## config.mk

```make
export PLATFORM = ihp-sg13g2
export DESIGN_NAME = voice_scheduler
export DESIGN_NICKNAME = d
export VERILOG_FILES = /design/src/rtl/voice_pkg.sv /design/src/rtl/note_divider.sv /design/src/rtl/voice_scheduler.sv
export SDC_FILE = /design/constraint.sdc
export NUM_CORES = 1
export LEC_CHECK = 0
export BUFFER_PORTS_ARGS = -buffer_cell sg13g2_buf_2
export CORE_ASPECT_RATIO = 1.25
export CORE_MARGIN = 22
export CORE_UTILIZATION = 25
export CTS_CLUSTER_SIZE = 4
export DETAILED_ROUTE_END_ITERATION = 10
export PLACE_DENSITY = 0.4
export SLEW_MARGIN = 20
export SYNTH_ARGS = -nofsm -noshare
export SYNTH_HDL_FRONTEND = slang
export SYNTH_SLANG_ARGS = --single-unit
```

## constraint.sdc

```tcl
create_clock -name clk -period 1.5 [get_ports clk]
set_input_delay 0.15 -clock clk [delete_from_list [all_inputs] [get_ports clk]]
set_output_delay 0.15 -clock clk [all_outputs]
set_load 0.1 [all_outputs]
```

## src/rtl/voice_pkg.sv

```systemverilog
// rtl/voice_pkg.sv - shared constants, note table and FSM states for the voice scheduler
package voice_pkg;

  localparam int NUM_KEYS = 13;

  localparam logic [31:0] NOTE_TABLE [NUM_KEYS] = '{
    32'd191113, 32'd180387, 32'd170262, 32'd160706, 32'd151686,
    32'd143173, 32'd135137, 32'd127553, 32'd120394, 32'd113636,
    32'd107258, 32'd101238, 32'd95556
  };

  typedef enum logic [1:0] {SCAN, DIV_WAIT, RESCALE, RESCALE_WAIT} sched_state_t;

  // Out-of-range key indices read as 0 rather than indexing past the table.
  function automatic logic [31:0] note_lookup(input logic [3:0] key);
    logic [31:0] note;
    note = '0;
    if (key < 4'(NUM_KEYS)) note = NOTE_TABLE[key];
    return note;
  endfunction

  function automatic logic [2:0] scale_eff(input logic [2:0] s);
    return (s == 3'd0) ? 3'd1 : s;
  endfunction

endpackage

```

## src/rtl/note_divider.sv

```systemverilog
// rtl/note_divider.sv - restoring divider, 1 load cycle plus one quotient bit per cycle
module note_divider #(
  parameter int W = 32
) (
  input  logic         clk,
  input  logic         reset_n,
  input  logic         start,
  input  logic [W-1:0] dividend,
  input  logic [W-1:0] divisor,
  output logic         done,
  output logic [W-1:0] quotient
);

  localparam int CW = $clog2(W) + 1;

  logic         busy_q;
  logic [W-1:0] rem_q;
  logic [W-1:0] quo_q;
  logic [W-1:0] dvs_q;
  logic [CW-1:0] iter_q;
  logic [W:0]   shifted;
  logic [W:0]   diff;

  always_comb begin
    shifted = {rem_q, quo_q[W-1]};
    diff    = shifted - {1'b0, dvs_q};
  end

  always_ff @(posedge clk or negedge reset_n) begin
    if (!reset_n) begin
      busy_q <= 1'b0;
      rem_q  <= '0;
      quo_q  <= '0;
      dvs_q  <= '0;
      iter_q <= '0;
      done   <= 1'b0;
    end else begin
      done <= 1'b0;
      if (!busy_q) begin
        if (start) begin
          busy_q <= 1'b1;
          rem_q  <= '0;
          quo_q  <= dividend;
          dvs_q  <= divisor;
          iter_q <= '0;
        end
      end else begin
        // Quotient bits shift in from the bottom as dividend bits shift out the top.
        if (!diff[W]) begin
          rem_q <= diff[W-1:0];
          quo_q <= {quo_q[W-2:0], 1'b1};
        end else begin
          rem_q <= shifted[W-1:0];
          quo_q <= {quo_q[W-2:0], 1'b0};
        end
        iter_q <= iter_q + 1'b1;
        if (iter_q == CW'(W - 1)) begin
          busy_q <= 1'b0;
          done   <= 1'b1;
        end
      end
    end
  end

  assign quotient = quo_q;

endmodule

```

## src/rtl/voice_scheduler.sv

```systemverilog
// rtl/voice_scheduler.sv - scans keys, allocates tone voices and computes half periods
module voice_scheduler
  import voice_pkg::*;
#(
  parameter int NUM_KEYS   = 13,
  parameter int NUM_VOICES = 4,
  parameter int CNT_W      = 32
) (
  input  logic                          clk,
  input  logic                          reset_n,
  input  logic [NUM_KEYS-1:0]           KEYBOARD,
  input  logic [2:0]                    scale,
  output logic [NUM_VOICES-1:0]         voice_active,
  output logic [NUM_VOICES*4-1:0]       voice_key,
  output logic [NUM_VOICES*CNT_W-1:0]   voice_half_period,
  output logic                          voice_update,
  output logic                          alloc_overflow
);

  localparam int VI_W = (NUM_VOICES > 1) ? $clog2(NUM_VOICES) : 1;

  sched_state_t          state_q, state_n;
  logic [3:0]            ptr_q, ptr_n;
  logic [VI_W-1:0]       vidx_q, vidx_n;
  logic [2:0]            scale_lat_q, scale_lat_n;
  logic                  skip_q, skip_n;
  logic                  overflow_q, overflow_n;
  logic                  upd_q, upd_n;
  logic                  div_start_q, div_start_n;
  logic [NUM_VOICES-1:0] active_q, active_n;
  logic [3:0]            key_q [NUM_VOICES];
  logic [3:0]            key_n [NUM_VOICES];
  logic [CNT_W-1:0]      hp_q  [NUM_VOICES];
  logic [CNT_W-1:0]      hp_n  [NUM_VOICES];

  logic                  pressed;
  logic                  owned;
  logic [VI_W-1:0]       owner;
  logic                  free_found;
  logic [VI_W-1:0]       free_idx;
  logic                  advance;
  logic                  skip_now;
  logic [2:0]            scale_now;

  logic                  div_done;
  logic [31:0]           div_quotient;
  logic [31:0]           div_dividend;
  logic [31:0]           div_divisor;

  assign div_dividend = (state_q == DIV_WAIT) ? note_lookup(ptr_q) : note_lookup(key_q[vidx_q]);
  assign div_divisor  = {28'd0, scale_lat_q, 1'b0};
  assign scale_now    = scale_eff(scale);
  assign pressed      = KEYBOARD[ptr_q];

  note_divider #(.W(32)) u_div (
    .clk      (clk),
    .reset_n  (reset_n),
    .start    (div_start_q),
    .dividend (div_dividend),
    .divisor  (div_divisor),
    .done     (div_done),
    .quotient (div_quotient)
  );

  always_comb begin
    owned      = 1'b0;
    owner      = '0;
    free_found = 1'b0;
    free_idx   = '0;
    for (int v = 0; v < NUM_VOICES; v++) begin
      if (active_q[v] && key_q[v] == ptr_q) begin
        owned = 1'b1;
        owner = VI_W'(v);
      end
      if (!active_q[v] && !free_found) begin
        free_found = 1'b1;
        free_idx   = VI_W'(v);
      end
    end
  end

  always_comb begin
    state_n     = state_q;
    ptr_n       = ptr_q;
    vidx_n      = vidx_q;
    scale_lat_n = scale_lat_q;
    skip_n      = skip_q;
    overflow_n  = overflow_q;
    upd_n       = 1'b0;
    div_start_n = 1'b0;
    active_n    = active_q;
    key_n       = key_q;
    hp_n        = hp_q;
    advance     = 1'b0;
    skip_now    = 1'b0;

    case (state_q)
      SCAN: begin
        if (pressed && !owned) begin
          if (free_found) begin
            vidx_n      = free_idx;
            div_start_n = 1'b1;
            state_n     = DIV_WAIT;
          end else begin
            skip_now = 1'b1;
            advance  = 1'b1;
          end
        end else if (!pressed && owned) begin
          active_n[owner] = 1'b0;
          hp_n[owner]     = '0;
          upd_n           = 1'b1;
          advance         = 1'b1;
        end else begin
          advance = 1'b1;
        end
      end
      DIV_WAIT: begin
        if (div_done) begin
          key_n[vidx_q]    = ptr_q;
          hp_n[vidx_q]     = CNT_W'(div_quotient);
          active_n[vidx_q] = 1'b1;
          upd_n            = 1'b1;
          state_n          = SCAN;
          advance          = 1'b1;
        end
      end
      RESCALE: begin
        if (active_q[vidx_q]) begin
          div_start_n = 1'b1;
          state_n     = RESCALE_WAIT;
        end else if (vidx_q == VI_W'(NUM_VOICES - 1)) begin
          state_n = SCAN;
          ptr_n   = '0;
        end else begin
          vidx_n = vidx_q + 1'b1;
        end
      end
      RESCALE_WAIT: begin
        if (div_done) begin
          hp_n[vidx_q] = CNT_W'(div_quotient);
          upd_n        = 1'b1;
          if (vidx_q == VI_W'(NUM_VOICES - 1)) begin
            state_n = SCAN;
            ptr_n   = '0;
          end else begin
            vidx_n  = vidx_q + 1'b1;
            state_n = RESCALE;
          end
        end
      end
      default: state_n = SCAN;
    endcase

    // Pass boundary: publish overflow from the finished pass and check for a scale change.
    if (advance) begin
      if (ptr_q == 4'(NUM_KEYS - 1)) begin
        ptr_n      = '0;
        overflow_n = skip_q | skip_now;
        skip_n     = 1'b0;
        if (scale_now != scale_lat_q) begin
          scale_lat_n = scale_now;
          vidx_n      = '0;
          state_n     = RESCALE;
        end
      end else begin
        ptr_n  = ptr_q + 1'b1;
        skip_n = skip_q | skip_now;
      end
    end
  end

  always_ff @(posedge clk or negedge reset_n) begin
    if (!reset_n) begin
      state_q     <= SCAN;
      ptr_q       <= '0;
      vidx_q      <= '0;
      scale_lat_q <= 3'd1;
      skip_q      <= 1'b0;
      overflow_q  <= 1'b0;
      upd_q       <= 1'b0;
      div_start_q <= 1'b0;
      active_q    <= '0;
      for (int v = 0; v < NUM_VOICES; v++) begin
        key_q[v] <= '0;
        hp_q[v]  <= '0;
      end
    end else begin
      state_q     <= state_n;
      ptr_q       <= ptr_n;
      vidx_q      <= vidx_n;
      scale_lat_q <= scale_lat_n;
      skip_q      <= skip_n;
      overflow_q  <= overflow_n;
      upd_q       <= upd_n;
      div_start_q <= div_start_n;
      active_q    <= active_n;
      key_q       <= key_n;
      hp_q        <= hp_n;
    end
  end

  always_comb begin
    for (int v = 0; v < NUM_VOICES; v++) begin
      voice_key[v*4 +: 4]                 = key_q[v];
      voice_half_period[v*CNT_W +: CNT_W] = hp_q[v];
    end
  end

  assign voice_active   = active_q;
  assign voice_update   = upd_q;
  assign alloc_overflow = overflow_q;

endmodule

```

==> results of run 1 <==
path summary, 6_finish.rpt:
| path | from | endpoint | slack [ps] |
|---|---|---|---|
| setup / recovery | ptr_q[1] | voice_half_period[50] | -210 |
| hold / removal | scale[1] | scale_lat_q[1] | 70 |
| setup reg to reg | ptr_q[1] | voice_half_period[50] | -210 |
| hold reg to reg | u_div.iter_q[5] | u_div.done | 270 |
| max in group asynchronous | reset_n | div_start_q | 650 |
| min in group asynchronous | reset_n | voice_half_period[112] | 120 |
metrics by stage:
step	instance area, um2	power, mW
after floorplan	23500	20.5
after global placement	26900	24.6
after detailed placement	26900	24.6
after CTS	30900	35.5
after global routing	31800	37.7
final	31800	36.0
Yosys cell counts, types with 17 or more instances:
cell	n	area, um2
a21o_1	117	1490
a21oi_1	113	1030
a221oi_1	52	755
a22oi_1	29	315
and2_1	90	816
buf_1	106	769
buf_2	26	236
dfrbpq_1	238	11700
inv_1	47	256
mux2_1	39	708
nand2_1	76	552
nand2b_1	17	154
nand3_1	63	572
nand4_1	25	272
nor2_1	56	406
nor2b_1	18	163
nor3_1	70	635
o21ai_1	93	844
xor2_1	21	305
cell families (layout without fill, tap and decap cells):
family,after synthesis,count (layout),synth area share
mux,45,45,0.0401
compound gates,404,404,0.190
buf+inv,194,681,0.0642
flops,238,238,0.500
simple gates,471,471,0.185
xor+xnor,34,34,0.0212
what timing repair did:
item                                    CTS  global route
pin swaps                                17            70
resized for setup                        17           101
setup buffers                            26            24
endpoints found under the setup margin  168           191
cloned                                    0             0
routing by layer:
metal,track usage,share of wire,wire [um]
Metal5,0,0.00030,20
Metal4,0.000244,0.022,1430
Metal3,0.110,0.44,29100
Metal2,0.176,0.54,35400
area by class of cell:
cell class / count / area, um2
repair buffers: 548 / 5640
clock buffers: 85 / 3700
clock inverters: 1 / 7.26
fillers: 6025 / 61000
multi-input cells: 954 / 10500
inverters: 47 / 258
flip-flops and latches: 238 / 11700
flip-flops by register name, indices dropped and copies added (netlist names), 2 cells and up:
name and cells:
voice_half_period 128, u_div.quotient 32, u_div.rem_q 32, voice_key 16, u_div.iter_q 6, ptr_q 4, voice_active 4, scale_lat_q 3
u_div.dvs_q 3, state_q 2, vidx_q 2
power by group:
part | switching (mW) | total, mW | internal [mW]
logic | 8.19 | 12.8 | 4.62
registers | 1.28 | 12.6 | 11.3
clock network | 2.81 | 10.7 | 7.84
critical path, stage by stage, from the launching register on:
cell,delay [ps]
dfrbpq_2,200
buf_8,80
mux2_1,150
mux4_1,210
or2_1,120
a221oi_1,200
buf_2,140
o21ai_1,100
buf_8,130
buf_8,90
buf_8,70
a21o_1,110
==> results by group, run 1 <==
Timing
  – Worst-Margin Slew: 261 ps
  – RSZ-0062 raised after global routing: yes
  – Period utilization: 1.14
  – Setup Viol. Count Final: 140
  – Fin crit period: 1710 ps
  – Worst hold margin: 66.1 ps
  – Final Hold Viols: 0
  – Setup ws final: -210 ps
  – Slew Viols, Final: 0
  – Slew HR: 0.896
  – F_max: 0.585 GHz
  – Setup TNS Final: -19500 ps
  – Max-fanout violation count: 1
  – Worst clock skew: 10.0 ps

Synth
  – Unique masters post-synth: 33
  – Synthesized Nets: 1404
  – Sequential area share after synthesis: 0.500
  – Post-synth top flop: dfrbpq_1
  – FF+latch count, synth: 238
  – Mapped Cells: 1386
  – Syn Std Cell Area: 23300 um2
  – Mean Syn Cell Area: 16.8 um2
  – Ys Warns: 1

Global routing
  – Vias in the first global route: 12700
  – First-pass GRT wire length: 97.5 mm
  – Total track usage: 0.0698
  – Total gr overflow: 0
  – Pin count of the biggest net entering global routing: 17
  – Initial antenna violation count: 0

Worst hold path
  – Hold Path Cell Cnt: 2
  – Worst hold path class: input pin to register

Critical path
  – CP endpoint kind: register
  – WS Path Type: register to register
  – WP data arrival: 1910 ps
  – Max FO, Critical Path: 6
  – CP startpoint kind: register
  – Worst reg-to-reg path cell count: 11
  – Worst path required time: 1700 ps

Final layout
  – Total inserted antenna cells: 0
  – Final Util: 0.343
  – Most common cell after layout, fill and taps aside: buf_1
  – Area growth syn-to-layout: 36.3%
  – Most frequent cells in the layout: buf_1, buf_2, dfrbpq_1
  – Cell Count, Final, Fillers Out: 1873
  – Nets: 1884
  – Layout cell share with drive strength beyond 1: 0.256

Routing
  – Via/cell ratio: 6.47
  – DRT iter0 DRCs: 607
  – Post-DR wirelength/cell: 35.2 um
  – DRT antenna net count: 0
  – Drt total wl: 66.0 mm
  – Vias: 12100
  – Number of remaining DRC errors: 0
  – First-pass DRT Iterations: 6

Placed design
  – Hpwl dp: 51.6 mm
  – GPL Wtd Cong: 0.549
  – Dpl cells: 1745
  – Port bufs: 167
  – Post-Place Worst Slack: -267 ps

Clock tree
  – TritonCTS clock tree: done
  – Sink Count: 238
  – Clk Latency, worst-skew pair: 320 ps
  – Max Root-Sink Buffers: 3
  – TritonCTS buffer count: 77
  – Worst-path clk slew: 20 ps
  – CTS H-tree depth: 4
  – Hold buffer count at CTS: 0
  – CTS root buffer: buf_16

Die
  – Die Y: 385 um
  – Std-Cell Rows: 90
  – Die area: 122000 um2
  – Tapcells inserted: 0
  – Starting density of the core: 0.251
  – Top Ports: 168
  – Core area: 92800 um2
  – Die width: 317 um

Pwr
  – VDD IR max: 22.9 mV
  – P per Cell Area: 1130 nW/um2
  – Pleak: 4040 nW

Outcome
  – Failing checks: fanout limit, setup timing
  – Outcome: finished, violations left

Run
  – Max cap viols: 0
No activity file was read; power rests on OpenSTA's default activity.
==> inputs of run 2 (changes only) <==
SKIP_CTS_REPAIR_TIMING = 1   (was unset)
==> run 2 against run 1 <==
The flow still finishes with violations (fanout limit, setup timing). Total power fell by 0.74%. Hold slack better by 0.76 ps. Final cell count down 0.75%. Maximum frequency fell by 0.89%. Setup slack worse by 15 ps. Largest cell class unchanged.
==> results by group, run 2 (synthesized netlist as in run 1, its figures left out) <==
Final layout
  – Most common cell after layout, fill and taps aside: buf_2
  – Area growth syn-to-layout: 34.9%
  – Total inserted antenna cells: 0 (unchanged)
  – Most frequent cells in the layout: buf_2, buf_1, dfrbpq_1
  – Cell Count, Final, Fillers Out: 1859 (-0.75%)
  – Layout cell share with drive strength beyond 1: 0.239 (-0.0169)
  – Nets: 1870 (-0.74%)
  – Largest register FFs: 128 (unchanged)

Timing
  – Slew HR: 0.892 (-0.00419)
  – Worst hold margin: 66.8 ps (+0.756 ps)
  – Fin crit period: 1730 ps (+15.3 ps)
  – Worst clock skew: 10.7 ps (+0.673 ps)
  – Max-fanout violation count: 1 (unchanged)
  – Final Hold Viols: 0 (unchanged)
  – Slew Viols, Final: 0 (unchanged)
  – F_max: 0.580 GHz (-0.89%)
  – Setup Viol. Count Final: 141 (+0.71%)
  – Worst-Margin Slew: 271 ps (+10.5 ps)
  – Period utilization: 1.15 (+0.0102)
  – RSZ-0062 raised after global routing: yes
  – Setup ws final: -225 ps (-15.3 ps)

Clock tree
  – Clk Latency, worst-skew pair: 320 ps (about the same)
  – CTS root buffer: buf_16
  – TritonCTS clock tree: done
  – Sink Count: 238 (unchanged)
  – TritonCTS buffer count: 77 (unchanged)
  – Max Root-Sink Buffers: 3 (unchanged)
  – Worst-path clk slew: 20 ps (about the same)
  – CTS H-tree depth: 4 (unchanged)

Worst hold path
  – Worst hold path class: input pin to register
  – HP Start: scale[1]
  – Hold EP: scale_lat_q[1]
  – Hold Path Cell Cnt: 2 (unchanged)

Routing
  – Drt total wl: 65.9 mm (-0.15%)
  – Post-DR wirelength/cell: 35.4 um (+0.60%)
  – Metal3 WL: 29.2 mm (+0.29%)
  – DRT antenna net count: 0 (unchanged)
  – Metal2 wire length: 35.4 mm (about the same)
  – First-pass DRT Iterations: 5 (-1)
  – Number of remaining DRC errors: 0 (unchanged)
  – DRT iter0 DRCs: 582 (-4.1%)
  – Metal4 wire len: 1.27 mm (-11%)
  – Via/cell ratio: 6.51 (+0.67%)
  – Vias: 12100 (-0.083%)

Critical path
  – CP startpoint kind: register
  – Worst r2r dst: voice_half_period[50]
  – Max FO, Critical Path: 6 (unchanged)
  – Worst reg-to-reg path cell count: 11 (unchanged)
  – Reg2Reg Launch Point: ptr_q[1]
  – CP endpoint kind: register
  – WP data arrival: 1930 ps (+20 ps)
  – WS Path Type: register to register
  – Internal reg-to-reg setup slack: -230 ps (-20 ps)
  – Worst path required time: 1700 ps (about the same)

Die
  – Die Y: 385 um (unchanged)
  – Core area: 92800 um2 (unchanged)
  – Starting density of the core: 0.251 (unchanged)
  – Top Ports: 168 (unchanged)
  – Tapcells inserted: 0 (unchanged)
  – Std-Cell Rows: 90 (unchanged)
  – Die area: 122000 um2 (unchanged)
  – Die width: 317 um (unchanged)

Outcome
  – Outcome: finished, violations left
  – Failing checks: fanout limit, setup timing

Placed design
  – Hpwl dp: 51.6 mm (unchanged)
  – Dpl cells: 1745 (unchanged)
  – GPL Wtd Cong: 0.549 (unchanged)
  – Port bufs: 167 (unchanged)

Pwr
  – P per Cell Area: 1140 nW/um2 (+0.27%)
  – VDD IR max: 22.9 mV (-0.33%)
  – Total power draw: 35.8 mW (-0.74%)
  – Pleak: 4050 nW (+0.39%)

Global routing
  – Total track usage: 0.0695 (-0.000285)
  – Total gr overflow: 0 (unchanged)
  – Vias in the first global route: 12500 (-1.3%)
  – Pin count of the biggest net entering global routing: 17 (unchanged)
  – First-pass GRT wire length: 97.0 mm (-0.45%)
  – Initial antenna violation count: 0 (unchanged)

Run
  – Max cap viols: 0 (unchanged)
run 2: cell types whose count changed in the layout (fill, tap and decap cells not counted), moves of 4 or more:
cell,previous run,this run
a21oi_2,36,8
dfrbpq_2,27,23
a21oi_1,77,105
dfrbpq_1,211,215
buf_8,53,49
buf_1,243,233
run 2: cell type report:
class	instances	area (um2)
Fill cell	6036	61300
Multi-Input combinational cell	954	10300
Sequential cell	238	11700
Inverter	47	258
Clock buffer	85	3700
Timing Repair Buffer	534	5470
Clock inverter	1	7.26
run 2: metrics by stage:
step	setup slack [ps]	util	area (um2)	TNS, ps
2_1_floorplan	-72.8	-	23500	-4240
3_3_place_gp	-262	0.290	26900	-27410
3_5_place_dp	-267	0.290	26900	-29810
4_1_cts	-258	0.330	30600	-28750
5_1_grt	-332	0.339	31500	-39770
6_report	-225	0.339	31500	-22510
run 2: worst max-delay path, stage by stage (launching register included):
cell	delay, ps
dfrbpq_2	200
buf_8	80
mux2_1	150
mux4_1	210
or2_1	120
a221oi_1	210
buf_2	140
o21ai_1	100
buf_8	130
buf_8	90
buf_8	70
a21o_1	110
run 2: how the worst max path moves through the flow:
stage	start	endpoint	slack [ps]	cells after the start
after global routing	ptr_q[1]	voice_half_period[10]	-330	12
final	ptr_q[1]	voice_half_period[50]	-230	11
after detailed placement	ptr_q[1]	voice_half_period[98]	-270	10
after global placement	ptr_q[1]	voice_half_period[99]	-260	10
after CTS	ptr_q[1]	voice_half_period[38]	-260	10
after floorplan	voice_key[12]	ptr_q[0]	-70	8
run 2: layer usage:
layer   vias to the layer above  share of wire  GRT usage
Metal3                      221           0.44      0.110
Metal5                        -              0          0
Metal4                        0          0.019   0.000244
Metal1                     6096              -          -
Metal2                     5791           0.54      0.175
run 2: power breakdown:
part / total (mW) / internal (mW) / switching, mW
registers: 12.6 / 11.3 / 1.29
clock network: 10.7 / 7.84 / 2.81
logic: 12.5 / 4.48 / 8.06
total: 35.8 / 23.6 / 12.2
==> inputs of run 3 (changes only) <==
PLACE_DENSITY = 0.39   (was 0.4)
clock period = 1.85 ns   (was 1.5 ns; I/O delays follow)
==> run 3 against run 2 <==
The run ends with fanout limit unresolved. Largest power group unchanged. Critical path depth shrank 2. Clock skew shrank 2.9 ps. Die area is the same. Register-to-register slack gained 300 ps. Sequential share of layout area grew 2.5 points. Via count shrank 4.1%. Utilization shrank 2.3 points. Hold slack gained 29 ps. Total power shrank 22%. Flip-flop and latch count is the same. Clock-buffer cell count shrank 4.
==> results by group, run 3 (synthesized netlist as in run 1, its figures left out) <==
Critical path
  – WP data arrival: 1960 ps (+30 ps)
  – Worst reg-to-reg path cell count: 9 (-2)
  – Critical path startpoint: ptr_q[1]
  – Stages on worst setup path: 9 (-2)
  – Bufs and invs on worst path: 3 (-2)
  – CP startpoint kind: register
  – Reg2Reg Launch Point: ptr_q[1]
  – Crit-path max cell delay: 240 ps (+30 ps)
  – WS Path Type: register to register
  – CP endpoint kind: register
  – Critical Path End: voice_half_period[113]
  – Worst path required time: 2040 ps (+340 ps)
  – Worst r2r dst: voice_half_period[113]
  – CP top delay family: multiplexers
  – Internal reg-to-reg setup slack: 80 ps (+300 ps)
  – Max FO, Critical Path: 8 (+2)
  – Cell Chain, Critical Path: mux2_1 -> mux4_1 -> or2_1 -> a221oi_1 -> buf_2 -> o21ai_1 -> buf_8 -> buf_1 -> a21o_1
  – Critical path's slowest cell: dfrbpq_2

Timing
  – Period utilization: 0.959 (-0.191)
  – Worst clock skew: 7.80 ps (-2.92 ps)
  – Worst-Margin Slew: 333 ps (+62.3 ps)
  – F_max: 0.563 GHz (-2.8%)
  – Final Hold Viols: 0 (unchanged)
  – Fin crit period: 1770 ps (+49.2 ps)
  – Slew Viols, Final: 0 (unchanged)
  – Slew HR: 0.867 (-0.0249)
  – Setup Viol. Count Final: 0 (-100%)
  – Worst hold margin: 95.5 ps (+28.7 ps)
  – RSZ-0062 raised after global routing: no
  – Max-fanout violation count: 1 (unchanged)

Routing
  – Via/cell ratio: 6.69 (+2.7%)
  – Vias: 11600 (-4.1%)
  – Number of remaining DRC errors: 0 (unchanged)
  – Post-DR wirelength/cell: 37.2 um (+4.9%)
  – First-pass DRT Iterations: 5 (unchanged)
  – DRT iter0 DRCs: 495 (-15%)
  – Drt total wl: 64.5 mm (-2.1%)
  – DRT antenna net count: 0 (unchanged)

Final layout
  – Most frequent cells in the layout: dfrbpq_1, buf_2, buf_1
  – Largest register FFs: 128 (unchanged)
  – Most common cell after layout, fill and taps aside: dfrbpq_1
  – Layout cell share with drive strength beyond 1: 0.182 (-0.0572)
  – Total inserted antenna cells: 0 (unchanged)
  – Nets: 1750 (-6.4%)
  – Area growth syn-to-layout: 26.0%

Global routing
  – Metal4 Use GR: 0.00213 (+0.00188)
  – Total gr overflow: 0 (unchanged)
  – Initial antenna violation count: 1 (+1)
  – Vias in the first global route: 12300 (-1.9%)
  – Total track usage: 0.0686 (-0.000977)
  – First-pass GRT wire length: 95.6 mm (-1.5%)
  – Metal3 Track Usage GR: 0.108 (-0.00227)
  – Pin count of the biggest net entering global routing: 17 (unchanged)
  – Grt peak-use layer: Metal2
  – Metal2 GRT Util: 0.171 (-0.00342)

Outcome
  – Failing checks: fanout limit
  – Outcome: finished, violations left

Die
  – Std-Cell Rows: 90 (unchanged)
  – Core area: 92800 um2 (unchanged)
  – Die Y: 385 um (unchanged)
  – Tapcells inserted: 0 (unchanged)
  – Die width: 317 um (unchanged)
  – Starting density of the core: 0.251 (unchanged)
  – Die area: 122000 um2 (unchanged)
  – Top Ports: 168 (unchanged)

Pwr
  – P per Cell Area: 948 nW/um2 (-17%)
  – Pleak: 4150 nW (+2.3%)
  – Total power draw: 27.8 mW (-22%)
  – VDD IR max: 21.7 mV (-5.0%)

Clock tree
  – TritonCTS buffer count: 77 (unchanged)
  – CTS H-tree depth: 4 (unchanged)
  – Worst-path clk slew: 20 ps (about the same)
  – Clk Latency, worst-skew pair: 310 ps (about the same)
  – TritonCTS clock tree: done
  – CTS root buffer: buf_16
  – Sink Count: 238 (unchanged)
  – Max Root-Sink Buffers: 3 (unchanged)

Placed design
  – GPL Wtd Cong: 0.560 (+2.0%)
  – Hpwl dp: 50.7 mm (-1.7%)
  – Port bufs: 167 (unchanged)

Run
  – Max cap viols: 0 (unchanged)

Worst hold path
  – Worst hold path class: input pin to register
==> run 3: cell count changes in the layout (fill, tap and decap cells not counted), sizes merged <==
cell  previous run  this run
buf            619       495
==> run 3: worst register-to-register path: stages (launching register included) <==
cell and delay, ps:
dfrbpq_2 240, mux2_1 200, mux4_1 240, or2_1 150, a221oi_1 210, buf_2 140, o21ai_1 80, buf_8 120
buf_1 130, a21o_1 140
==> run 3: layout make-up <==
type,instances,area [um2]
clock buffer,81,3670
multi-input combinational,954,10200
clock inverter,1,7.26
inverter,47,256
fill,6152,63400
sequential,238,11700
timing repair buffer,414,3610
==> run 3: per-layer routing <==
layer	routed length (um)	part of all wire
Metal2	34000	0.53
Metal3	28500	0.44
Metal4	2000	0.031
Metal5	0	0
==> run 3: stage by stage <==
step	instance area, um2	worst slack [ps]	instances	TNS (ps)	util
final	29400	75.4	1735	0	0.317
after global routing	29400	2.61	1735	0	0.317
after CTS	29300	-44.7	1731	-1150	0.316
after detailed placement	25600	-51.3	1649	-1160	0.276
after global placement	25600	-68.3	1649	-1940	0.276
after floorplan	23300	91.5	1386	0	-
==> run 3: worst min-delay path by stage <==
stage	from	end	depth (start not counted)
2_1_floorplan	u_div.iter_q[5]	u_div.done	1
3_3_place_gp	u_div.iter_q[5]	u_div.done	1
3_5_place_dp	u_div.iter_q[5]	u_div.done	1
4_1_cts	scale[1]	scale_lat_q[1]	2
5_1_grt	scale[2]	scale_lat_q[2]	2
6_report	scale[2]	scale_lat_q[2]	2
==> run 3: report_power, final <==
part	internal, mW	total [mW]	switching [mW]
clock	6.33	8.57	2.24
combinational	2.80	8.94	6.14
sequential	9.14	10.3	1.19
